==> src/rtl/abc.sv <==
// abc: sampling and classification unit.
// Starts the X and Y converters together, waits for both results, and then
// reports whether the signed point (x, y) lies in the closed annulus
// 2500 <= x^2 + y^2 <= 4096. The one-bit verdict goes to the consumer over
// a dav_/rfd handshake, and the block then loops back for the next sample.
module abc (
  input  logic       clock,
  input  logic       reset_,
  output logic       soc_x,
  input  logic       eoc_x,
  input  logic [7:0] x,
  output logic       soc_y,
  input  logic       eoc_y,
  input  logic [7:0] y,
  output logic       dav_,
  input  logic       rfd,
  output logic       z
);

  // S0 idle, S1 start requested, S2 converting, S3 compute, S4 handshake
  typedef enum logic [2:0] {
    S0 = 3'd0,
    S1 = 3'd1,
    S2 = 3'd2,
    S3 = 3'd3,
    S4 = 3'd4
  } state_t;

  state_t state_q;

  // One start register drives both converters; they are always started together.
  logic              soc_q;
  logic              dav_n_q;
  logic              z_q;
  logic signed [7:0] x_q;
  logic signed [7:0] y_q;

  // Squares are formed at 16 bits: the largest, (-128)^2 = 16384, fits, and
  // truncating the 16x16 product to 16 bits is exact because the true
  // result is non-negative and below 2^16.
  logic signed [15:0] x_ext;
  logic signed [15:0] y_ext;
  logic signed [15:0] sq_x;
  logic signed [15:0] sq_y;
  logic        [16:0] sum_sq;
  logic               in_annulus_d;

  // Radius-squared of the captured point and the inclusive range test.
  always_comb begin
    x_ext        = {{8{x_q[7]}}, x_q};
    y_ext        = {{8{y_q[7]}}, y_q};
    sq_x         = x_ext * x_ext;
    sq_y         = y_ext * y_ext;
    // A spare top bit keeps the (-128,-128) case, 32768, from wrapping.
    sum_sq       = {1'b0, sq_x} + {1'b0, sq_y};
    in_annulus_d = (sum_sq >= 17'd2500) && (sum_sq <= 17'd4096);
  end

  // Control FSM; every output is a register updated here.
  always_ff @(posedge clock or negedge reset_) begin
    if (!reset_) begin
      state_q <= S0;
      soc_q   <= 1'b0;
      dav_n_q <= 1'b1;
      z_q     <= 1'b0;
      x_q     <= 8'sd0;
      y_q     <= 8'sd0;
    end else begin
      case (state_q)
        S0: begin
          soc_q   <= 1'b0;
          dav_n_q <= 1'b1;
          // Only start when both converters are idle and the consumer can
          // accept a result.
          if (eoc_x && eoc_y && rfd) begin
            soc_q   <= 1'b1;
            state_q <= S1;
          end
        end
        S1: begin
          // Hold the request until both converters acknowledge in the same
          // cycle; a converter that drops eoc early simply waits.
          if (!eoc_x && !eoc_y) begin
            soc_q   <= 1'b0;
            state_q <= S2;
          end
        end
        S2: begin
          // Converters may finish in either order; capture only when both
          // report done so neither sample is taken mid-conversion.
          if (eoc_x && eoc_y) begin
            x_q     <= x;
            y_q     <= y;
            state_q <= S3;
          end
        end
        S3: begin
          // z and dav_ change on the same edge so the consumer can take z
          // at the falling edge of dav_.
          z_q     <= in_annulus_d;
          dav_n_q <= 1'b0;
          state_q <= S4;
        end
        S4: begin
          if (!rfd) begin
            dav_n_q <= 1'b1;
            state_q <= S0;
          end
        end
        default: begin
          soc_q   <= 1'b0;
          dav_n_q <= 1'b1;
          state_q <= S0;
        end
      endcase
    end
  end

  assign soc_x = soc_q;
  assign soc_y = soc_q;
  assign dav_  = dav_n_q;
  assign z     = z_q;

endmodule

==> config.mk <==
export PLATFORM = asap7
export DESIGN_NAME = abc
export DESIGN_NICKNAME = d
export VERILOG_FILES = /design/src/rtl/abc.sv
export SDC_FILE = /design/constraint.sdc
export NUM_CORES = 1
export LEC_CHECK = 0
export BUFFER_PORTS_ARGS = -buffer_cell BUFx3_ASAP7_75t_R
export CORE_MARGIN = 0.5
export CORE_UTILIZATION = 40
export CORNER = BC
export DETAILED_ROUTE_END_ITERATION = 8
export HOLD_SLACK_MARGIN = 2.0
export SLEW_MARGIN = 20
export SYNTH_ARGS = -nofsm -noshare
export SYNTH_HDL_FRONTEND = slang
export SYNTH_SLANG_ARGS = --single-unit
==> constraint.sdc <==
# times in ps, capacitances in fF
create_clock -name clock -period 790 [get_ports clock]
set_input_delay 118.5 -clock clock [delete_from_list [all_inputs] [get_ports clock]]
set_output_delay 118.5 -clock clock [all_outputs]
set_load 0.5 [all_outputs]
=== Yosys cells after proc, flatten, opt, wreduce, memory -nomap -nowiden ===
Index checks and enable logic that the tools add are counted.

* Multipliers: 2
* $lt $le $gt $ge: 2
* Add/subtract/negate cells: 1
* Bitwise gates (word level): 2
* Reductions and logical operators: 13
* Equality and inequality tests: 8
* Mux-type cells: 10

{| class="wikitable"
|+ Operators by type and width
! cell !! count
|-
| $mul 8x8->16 || 2
|-
| $add 16x16->17 || 1
|-
| $ge 17x12->1 const B || 1
|-
| $le 17x13->1 const B || 1
|-
| $pmux 3 s5 || 1
|-
| $mux 3 || 4
|-
| $ne 2x2->1 const B || 4
|-
| $eq 3x2->1 const B || 2
|-
| $pmux 1 s3 || 2
|-
| $reduce_and 2->1 || 3
|-
| $logic_and 1x1->1 || 4
|-
| $reduce_and 4->1 || 1
|-
| $eq 3x1->1 const B || 1
|-
| $eq 3x3->1 const B || 1
|-
| $logic_not 3->1 || 1
|-
| $mux 1 || 3
|-
| $reduce_or 3->1 || 1
|-
| $logic_not 1->1 || 2
|-
| $not 1->1 || 2
|-
| $reduce_or 2->1 || 1
|}

* Output and inout port bits: 4
* Input port bits: 21
* Word-level logic and storage cells: 44
* Flip-flop bits (word level): 22

=== Depth between registers and ports, before layout ===
Gate-level depths: netlist (run 1).

* Depth in word-level cells: 4
* Depth in mapped cells: 23
* Gate-level depth less buffers: 22

=== Worst setup path before layout (run 1) ===
Ideal clock, no wire load.

* Path kind: reg2reg
* From: reg y_q[2]
* To: reg z_q, in the netlist z
* Cell stages (with the launch flop): 20
* Path slack: 207.9 ps
* Arrival: 576.9 ps
* Clock period less this slack: 582.1 ps
* Required time: 784.8 ps
* Cells stage by stage: DFFASRHQNx1 BUFx2 BUFx2 NOR2x1 INVx1 FAx1 FAx1 INVx1 FAx1 INVx1 FAx1 FAx1 MAJx2 OA21x2 INVx3 FAx1 NOR2x1 AND5x2 OR4x1 AO21x2

* Word-level cells in the longest chain between the ends: 4
* Elaborated cells on any way between the ends: 5
* Those cells by class: 1 x add/sub; 1 x mul; 2 x order compare; 1 x reduce/logical

{| class="wikitable"
|+ Ends and longest elaborated chain
! what !! line !! text
|-
| start: declaration || 36 || <nowiki>logic signed [7:0] y_q;</nowiki>
|-
| start signal: assignment || 93 || <nowiki>y_q <= y;</nowiki>
|-
| $mul 8x8->16 (*) || 53 || <nowiki>sq_y = y_ext * y_ext;</nowiki>
|-
| $add 16x16->17 (*) || 55 || <nowiki>sum_sq = {1'b0, sq_x} + {1'b0, sq_y};</nowiki>
|-
| $ge 17x12->1 / $le 17x13->1 (equally long branches) || 56 || <nowiki>in_annulus_d = (sum_sq >= 17'd2500) && (sum_sq <= 17'd4096);</nowiki>
|-
| $logic_and 1x1->1 (*) || 56 ||
|-
| end signal: assignment || 100 || <nowiki>z_q <= in_annulus_d;</nowiki>
|-
| end: declaration || 34 || <nowiki>logic z_q;</nowiki>
|}

Mark *: on every way between the ends. The rest lies on a longest branch, timed or not.
A chain may end at the register's enable or synchronous reset.

=== Final worst setup path (run 1) ===
* From: reg x_q[2]
* To: reg z_q, in the netlist z

* Word-level cells in the longest chain between the ends: 4
* Elaborated cells on any way between the ends: 5
* Those cells by class: 1 x add/sub; 1 x mul; 2 x order compare; 1 x reduce/logical

{| class="wikitable"
|+ Ends and longest elaborated chain
! what !! line !! text
|-
| start: declaration || 35 || <nowiki>logic signed [7:0] x_q;</nowiki>
|-
| start signal: assignment || 66 || <nowiki>x_q <= 8'sd0;</nowiki>
|-
| start signal: assignment || 92 || <nowiki>x_q <= x;</nowiki>
|-
| $mul 8x8->16 (*) || 52 || <nowiki>sq_x = x_ext * x_ext;</nowiki>
|-
| $add 16x16->17 (*) || 55 ||
|-
| $ge 17x12->1 / $le 17x13->1 (equally long branches) || 56 ||
|-
| $logic_and 1x1->1 (*) || 56 ||
|}

Marks and branches as above.

==> flow_summary.yaml, run 1 <==
global_route:
  grt_pass1_wl_um: 2130
  number_of_global_route_vias_before_repair: 4671
  globalRoute.totalOverflow: 0
  global_route.usage.total: 0.0749
  grt_start_max_net_pins: 33
setup_path:
  start_kind: "register"
  worstReg2RegEnd: "z"
  reg2reg_setup_slack_ps: 161
  crit_path_start: "x_q[2]"
  r2r-start: "x_q[2]"
  cp_max_fanout: 20
  cp-end-kind: "register"
  timing.reg2reg.worst_path_depth: 19
  worst_ep_arrival_time_ps: 667
  critPathKind: "register to register"
  required_ps: 829
timing:
  final.hold.worst_slack_ps: 41.5
  period_share: 0.796
  rsz0062_at_grt: "false"
  drv_slew: 0
  worst-slew-pin-transition_ps: 129
  final.setup.worst_slack_ps: 161
  max_freq_mhz: 1590
  setup_viol_count_final: 0
  min_period_ps: 629
  clock_skew_ps: 2.47
  finalHoldViolations: 0
  tns_ps: 0
  maxSlewHeadroom: 0.598
yosys:
  netlist-cell-type-count: 39
  gate_count_post_synth: 616
  synth.ff_latch_count: 22
  syn-cell-area_um2: 72.2
  ys_seq_area_frac: 0.116
  synth_async_sr_flop_share: 1.00
  average_instance_area_after_synthesis_um2: 0.117
  synth_flop_cell: "DFFASRHQNx1"
  ys.warnings.count: 1
detailed_routing:
  finalWirelength_um: 1230
  first_iter_violations: 134
  route.detailed.drc: 0
  dr_total_vias: 4836
  drt-wirelength-per-cell_um: 1.69
  ant_nets: 0
  drtPass1Iterations: 3
  drt-vias-per-instance: 6.67
floorplanning:
  die-width_um: 14.4
  floorplan.io_pins: 25
  height_of_the_die_um: 14.4
  die-area_um2: 208
  placementRows: 49
  coreArea_um2: 177
  initial_core_util: 0.407
cts:
  postCtsHoldBufs: 0
  htree_levels: 1
  clk_pin_slew_worst_paths_ps: 19
  clk_latency_ps: 41
  clk_root_buffer_cell: "BUFx4"
  cts_inserted_buffers: 3
  tritoncts_num_sinks: 22
  max-clock-path-buffers: 2
  cts_tree: "built"
  post-cts-setup-buffer-count: 0
  resized_cells_post_cts: 0
min_path:
  min_delay_worst_endpoint: "dav_"
  hold_path_depth: 1
  type_of_the_worst_min_delay_path: "register to register"
  worst_hold_startpoint: "dav_"
final_layout:
  synthToLayoutAreaGrowth_pct: 4.44
  multi_input_comb_area_um2: 56.8
  share_of_cells_above_drive_strength_1: 0.362
  antenna_cell_count: 0
  design.final.nets: 700
  area.sequential_um2: 8.34
  layout_commonest_cell: "INVx1"
  fillerInstances: 904
  mostFrequentLayoutCells: "INVx1 (86), NOR2x1 (57), XNOR2x2 (53), FAx1 (50), AO21x1 (48)"
place:
  routability_driven_placement_congestion_ratio: 0.550
  placement.setup.worst_slack_ps: 161
  placement.io_buffers: 24
  dp_hpwl_um: 1010
job:
  timing.max_cap.violations: 0
outcome:
  outcome: "complete, no violations"
==> flip-flops by register name, indices dropped and copies added (netlist names) <==
signal   cells
z            1
y_q          8
state_q      3
x_q          8
soc_x        1
dav_         1
==> cells in the mapped netlist, types with 3 or more instances <==
cell	count	share of area
AND2x2	28	0.034
XNOR2x2	53	0.12
FAx1	50	0.14
OA211x2	14	0.023
DFFASRHQNx1	22	0.12
BUFx3	5	0.0061
AO21x1	48	0.058
AOI21x1	3	0.0048
INVx1	86	0.052
OR4x1	7	0.0099
BUFx2	30	0.030
AND5x1	4	0.0065
NAND2x1	22	0.027
AO221x1	5	0.010
AND3x1	14	0.017
OAI22x1	3	0.0061
NOR2x1	57	0.069
AND4x1	8	0.011
XNOR2x1	3	0.0073
AO32x1	5	0.0081
OR3x1	24	0.029
BUFx6f	3	0.0061
OAI21x1	9	0.015
OA21x2	21	0.030
MAJx2	27	0.049
AOI22x1	3	0.0061
OR2x2	26	0.032
XOR2x2	22	0.049
==> critical path, cell delays in order (launching register included) <==
cell and delay (ps):
DFFASRHQNx1 96, NOR2x1 39, FAx1 45, INVx1 16, FAx1 33, INVx1 14
FAx1 30, INVx1 14, FAx1 77, AO221x1 35, OA21x2 17, XNOR2x2 23
OR2x2 15, OA21x2 19, INVx3 8, FAx1 54, OR3x1 30, AND4x1 14
OR4x1 26, AO21x2 17
==> metrics by stage <==
step	cells	utilization	area, µm²
final	725	0.425	75.4
after global routing	725	0.425	75.4
after CTS	725	0.425	75.4
after detailed placement	722	0.424	75.1
after global placement	722	0.424	75.1
after floorplan	637	-	73.1
==> final cells by class <==
cell class,count,area share
Inverter,88,0.0516
Sequential cell,22,0.111
Tap cell,98,0.0379
Tie cell,22,0.0128
Clock buffer,3,0.00406
Timing Repair Buffer,25,0.0290
Multi-Input combinational cell,467,0.754
==> how the worst max path moves through the flow <==
stage,to,slack [ps],depth (start not counted)
after floorplan,z,208,19
after global placement,z,177,19
after detailed placement,z,161,19
after CTS,z,160,19
after global routing,z,136,19
final,z,161,19
==> logic make-up after synthesis <==
logic type               after synthesis  share of synthesized area
AND/OR/NAND/NOR                      193                      0.242
buffers and inverters                126                     0.0964
AO/OA/AOI/OAI                        118                      0.178
XOR/XNOR                              79                      0.176
adder cells (fa/ha/maj)               77                      0.191
flip-flops                            22                      0.116
other                                  1                   0.000606
==> per-layer routing <==
metal | track usage | wire, µm
M7 | 0 | 0
M6 | 0 | 0
M5 | 0.0100 | 11
M4 | 0.0102 | 60
M3 | 0.154 | 635
M2 | 0.189 | 520
Power of run 1 is not shown: default switching activity piles up to over one toggle a cycle in this logic, so the estimate is an artifact.
==> run 2: changes to the inputs <==
==> constraint.sdc (replaced) <==
# times in ps, capacitances in fF
create_clock -name clock -period 530 [get_ports clock]
set_input_delay 79.5 -clock clock [delete_from_list [all_inputs] [get_ports clock]]
set_output_delay 79.5 -clock clock [all_outputs]
set_load 0.5 [all_outputs]
==> run 2 against run 1 <==
Compared with the run above: the flow now finishes with violations (setup timing); die area unchanged; routed wire length increased by 0.98%; global-route usage increased by 0.11 points; flip-flop and latch count unchanged; register-to-register slack got worse by 160 ps; final area increased by 6.8%; cell count increased by 7.3%; largest cell class unchanged.
==> flow_summary.yaml, run 2 (synthesis gave the netlist of run 1 again) <==
timing:
  clock_skew_ps: 2.70
  worst-slew-pin-transition_ps: 105
  max_freq_mhz: 1880
  setup_viol_count_final: 1
  min_period_ps: 531
  tns_ps: -1.34
  maxSlewHeadroom: 0.671
  drv_slew: 0
  period_share: 1.00
  rsz0062_at_grt: "true"
  final.setup.worst_slack_ps: -1.34
  finalHoldViolations: 0
cts:
  clk_root_buffer_cell: "BUFx4"
  cts_tree: "built"
  clk_latency_ps: 41
  max-clock-path-buffers: 2
  cts_inserted_buffers: 3
  htree_levels: 1
  tritoncts_num_sinks: 22
  clk_pin_slew_worst_paths_ps: 21
place:
  placement.io_buffers: 24
  dp_hpwl_um: 1060
  routability_driven_placement_congestion_ratio: 0.557
  dpl_cell_area_um2: 78.9
  placement.setup.worst_slack_ps: -26.3
setup_path:
  start_kind: "register"
  cp-end-kind: "register"
  required_ps: 568
  critPathKind: "register to register"
  worst_ep_arrival_time_ps: 570
  cp_max_fanout: 4
detailed_routing:
  drtPass1Iterations: 4
  drt-vias-per-instance: 6.50
  ant_nets: 0
  finalWirelength_um: 1240
  route.detailed.drc: 0
  first_iter_violations: 97
  drt-wirelength-per-cell_um: 1.59
  dr_total_vias: 5060
final_layout:
  synthToLayoutAreaGrowth_pct: 11.6
  design.final.nets: 753
  fin_area_um2: 80.5
  reg.largest.list: "x_q x8, y_q x8, state_q x3"
  share_of_cells_above_drive_strength_1: 0.418
  layout_commonest_cell: "INVx1"
  multi_input_comb_area_um2: 57.0
  area.sequential_um2: 8.34
  post-route-util: 0.454
  mostFrequentLayoutCells: "INVx1 (83), BUFx3 (74), NOR2x1 (56), XNOR2x2 (53), FAx1 (50)"
  fillerInstances: 913
  antenna_cell_count: 0
floorplanning:
  coreArea_um2: 177
  placementRows: 49
  floorplan.io_pins: 25
  height_of_the_die_um: 14.4
  die-width_um: 14.4
  die-area_um2: 208
  initial_core_util: 0.407
outcome:
  outcome: "complete, but fails checks"
  failed_checks: "setup timing"
global_route:
  number_of_global_route_vias_before_repair: 4800
  globalRoute.totalOverflow: 0
  global_route.usage.total: 0.0759
  grt_start_max_net_pins: 33
  grt_pass1_wl_um: 2150
job:
  timing.max_cap.violations: 0
min_path:
  type_of_the_worst_min_delay_path: "input pin to async pin"
==> run 2: cell types whose count changed in the layout (fill, tap and decap cells not counted), moves of 2 or more <==
cell    previous run  this run
INVx1             86        83
BUFx6f             0         4
BUFx3             25        74
INVx2              1         3
==> run 2: final cells by class <==
type                       instances  area share
multi-input combinational        467       0.708
sequential                        22       0.104
timing repair buffer              78      0.0876
inverter                          88      0.0492
tap                               98      0.0355
tie                               22      0.0120
clock buffer                       3     0.00380
==> run 2: per-stage QoR <==
step	hold slack [ps]	cells
after floorplan	39.0	637
after global placement	40.6	760
after detailed placement	40.9	760
after CTS	39.7	773
after global routing	37.7	778
final	37.1	778
==> run 2: repair_timing <==
item	4_1_cts	5_1_grt
pin swaps	6	11
resized for setup	0	1
hold buffers	0	0
setup endpoints to repair	1	1
setup buffers	10	5
==> run 2: worst paths after layout <==
| path | slack, ps | start | cells after the start | endpoint |
|---|---|---|---|---|
| max | -1 | x_q[5] | 20 | z |
| min | 37 | reset_ | 1 | y_q[0] |
| max reg2reg | -1 | x_q[5] | 20 | z |
| min reg2reg | 41 | dav_ | 1 | dav_ |
| max in group asynchronous | 455 | reset_ | 1 | dav_ |
| min in group clock | 41 | dav_ | 1 | dav_ |
==> run 2: routing by layer <==
| layer | track usage | routed length [µm] | up-vias |
|---|---|---|---|
| M1 | - | - | 2004 |
| M2 | 0.190 | 518 | 2858 |
| M3 | 0.157 | 641 | 184 |
| M4 | 0.00831 | 65 | 14 |
| M5 | 0.0122 | 14 | 0 |
| M6 | 0 | 0 | 0 |
| M7 | 0 | 0 | - |
==> run 2: critical path, cell delays in order (launching register included) <==
cell and delay, ps:
DFFASRHQNx1 51, OR2x6 23, INVx4 5, FAx1 37, INVx1 16, FAx1 35
INVx1 15, FAx1 32, INVx1 13, FAx1 49, AO221x1 34, OA21x2 17
XNOR2x2 23, OR2x2 14, OA21x2 18, INVx3 8, FAx1 52, OR3x1 29
AND4x1 13, OR4x1 26, AO21x2 17
Power of run 2 is left out for the same reason.
==> run 3: changes to the inputs <==
--- a/config.mk
+++ b/config.mk
@@ -6,11 +6,11 @@
 export NUM_CORES = 1
 export LEC_CHECK = 0
 export BUFFER_PORTS_ARGS = -buffer_cell BUFx3_ASAP7_75t_R
-export CORE_MARGIN = 0.5
 export CORE_UTILIZATION = 40
 export CORNER = BC
 export DETAILED_ROUTE_END_ITERATION = 8
 export HOLD_SLACK_MARGIN = 2.0
+export REMOVE_ABC_BUFFERS = 1
 export SLEW_MARGIN = 20
 export SYNTH_ARGS = -nofsm -noshare
 export SYNTH_HDL_FRONTEND = slang
==> run 3 against run 2 <==
Compared with the run above: the run still ends with setup timing unresolved; hold slack gained 1.3 ps; critical path type unchanged; critical path depth shrank 1; highest routed layer unchanged; routed wire length grew 3.6%; global-route usage shrank 0.82 points; flip-flop and latch count unchanged; die area increased by 14%; largest cell class unchanged; final area rose by 0.81%; critical endpoint unchanged; setup slack improved by 0.26 ps.
==> flow_summary.yaml, run 3 (synthesis gave the netlist of run 1 again) <==
detailed_routing:
  ant_nets: 0
  first_iter_violations: 157
  wl_m4_um: 76
  route.detailed.drc: 0
  dr_total_vias: 5143
  finalWirelength_um: 1290
  m3_length_um: 672
  routedLengthm2_um: 521
  drt-wirelength-per-cell_um: 1.63
  drt-vias-per-instance: 6.52
  drtPass1Iterations: 4
final_layout:
  area.sequential_um2: 8.34
  post-route-util: 0.458
  design.final.nets: 764
  mostFrequentLayoutCells: "BUFx3 (86), INVx1 (84), NOR2x1 (57), XNOR2x2 (53), FAx1 (50)"
  antenna_cell_count: 0
  multi_input_comb_area_um2: 56.8
  reg.largest.list: "x_q x8, y_q x8, state_q x3"
  fin_area_um2: 81.2
  fillerInstances: 960
  layout_commonest_cell: "BUFx3"
  share_of_cells_above_drive_strength_1: 0.424
  synthToLayoutAreaGrowth_pct: 12.5
setup_path:
  timing.critical_path.cells: "BUFx3 > BUFx3 > BUFx3 > FAx1 > FAx1 > INVx1 > FAx1 > INVx1 > FAx1 > OR2x2 > OA21x2 > OA211x2 > NOR2x1 > XOR2x2 > XNOR2x2 > XNOR2x2 > AND5x1 > OR4x1 > AO21x2"
  critPathKind: "register to register"
  start_kind: "register"
  required_ps: 558
  cp-end-kind: "register"
  crit_family: "adder cells"
  crit_path_max_incr_delay_ps: 50
  cp_max_fanout: 6
  worst_ep_arrival_time_ps: 559
  cp_num_buf_inv: 5
  slowest_stage: "FAx1"
  worst_path_most_repeated_cell: "FAx1"
cts:
  tritoncts_num_sinks: 22
  cts_inserted_buffers: 3
  cts_tree: "built"
  clk_pin_slew_worst_paths_ps: 21
  htree_levels: 1
  max-clock-path-buffers: 2
  clk_root_buffer_cell: "BUFx4"
  clk_latency_ps: 42
  postCtsHoldBufs: 0
timing:
  period_share: 1.00
  rsz0062_at_grt: "true"
  worst-slew-pin-transition_ps: 107
  clock_skew_ps: 2.56
  setup_viol_count_final: 1
  min_period_ps: 531
  final.hold.worst_slack_ps: 38.4
  drv_slew: 0
  final.setup.worst_slack_ps: -1.09
  finalHoldViolations: 0
  max_freq_mhz: 1880
  maxSlewHeadroom: 0.665
global_route:
  grt_pass1_wl_um: 2250
  global_route.usage.total: 0.0678
  number_of_global_route_vias_before_repair: 5092
  grt_start_max_net_pins: 33
  globalRoute.totalOverflow: 0
floorplanning:
  placementRows: 49
  coreArea_um2: 177
  initial_core_util: 0.407
  die-width_um: 15.4
  floorplan.io_pins: 25
  height_of_the_die_um: 15.4
  die-area_um2: 238
min_path:
  type_of_the_worst_min_delay_path: "input pin to async pin"
place:
  routability_driven_placement_congestion_ratio: 0.558
  placement.setup.worst_slack_ps: -23.7
  dpl_cell_area_um2: 79.0
  dp_hpwl_um: 1090
  placement.io_buffers: 24
outcome:
  outcome: "complete, but fails checks"
  failed_checks: "setup timing"
job:
  timing.max_cap.violations: 0
## run 3: through the flow
step	TNS (ps)	std cells
2_1_floorplan	-60.6	599
3_3_place_gp	-14.2	765
3_5_place_dp	-23.7	765
4_1_cts	-2.04	788
5_1_grt	-24.3	789
6_report	-1.09	789
## run 3: worst paths after layout
kind                            startpoint      to  slack [ps]  cells past startpoint
worst max-delay path                x_q[5]       z          -1                     19
worst min-delay path                reset_  y_q[4]          38                      1
worst max register to register      x_q[5]       z          -1                     19
worst min register to register        dav_    dav_          41                      1
max in group asynchronous           reset_    dav_         457                      1
min in group clock                    dav_    dav_          41                      1
## run 3: per-layer routing
| metal | part of all wire | track usage |
|---|---|---|
| M6 | 0 | 0 |
| M7 | 0 | 0 |
| M3 | 0.52 | 0.144 |
| M4 | 0.059 | 0.00897 |
| M2 | 0.41 | 0.163 |
| M5 | 0.012 | 0.00949 |
## run 3: layout make-up
| cell class | count | share of cell area |
|---|---|---|
| Timing Repair Buffer | 89 | 0.0981 |
| Clock buffer | 3 | 0.00377 |
| Tie cell | 22 | 0.0119 |
| Multi-Input combinational cell | 467 | 0.700 |
| Tap cell | 98 | 0.0352 |
| Sequential cell | 22 | 0.103 |
| Inverter | 88 | 0.0483 |
## run 3: worst reg2reg max path, stage by stage (launching register included)
cell	delay [ps]
DFFASRHQNx1	46
BUFx3	18
BUFx3	14
BUFx3	18
FAx1	43
FAx1	39
INVx1	16
FAx1	31
INVx1	14
FAx1	50
OR2x2	28
OA21x2	14
OA211x2	32
NOR2x1	15
XOR2x2	29
XNOR2x2	29
XNOR2x2	23
AND5x1	30
OR4x1	13
AO21x2	15
## run 3: repair_timing
action,4_1_cts,5_1_grt
setup endpoints to repair,1,1
pin swaps,20,8
resized for setup,2,0
setup buffers,20,1
Power of run 3 is left out for the same reason.
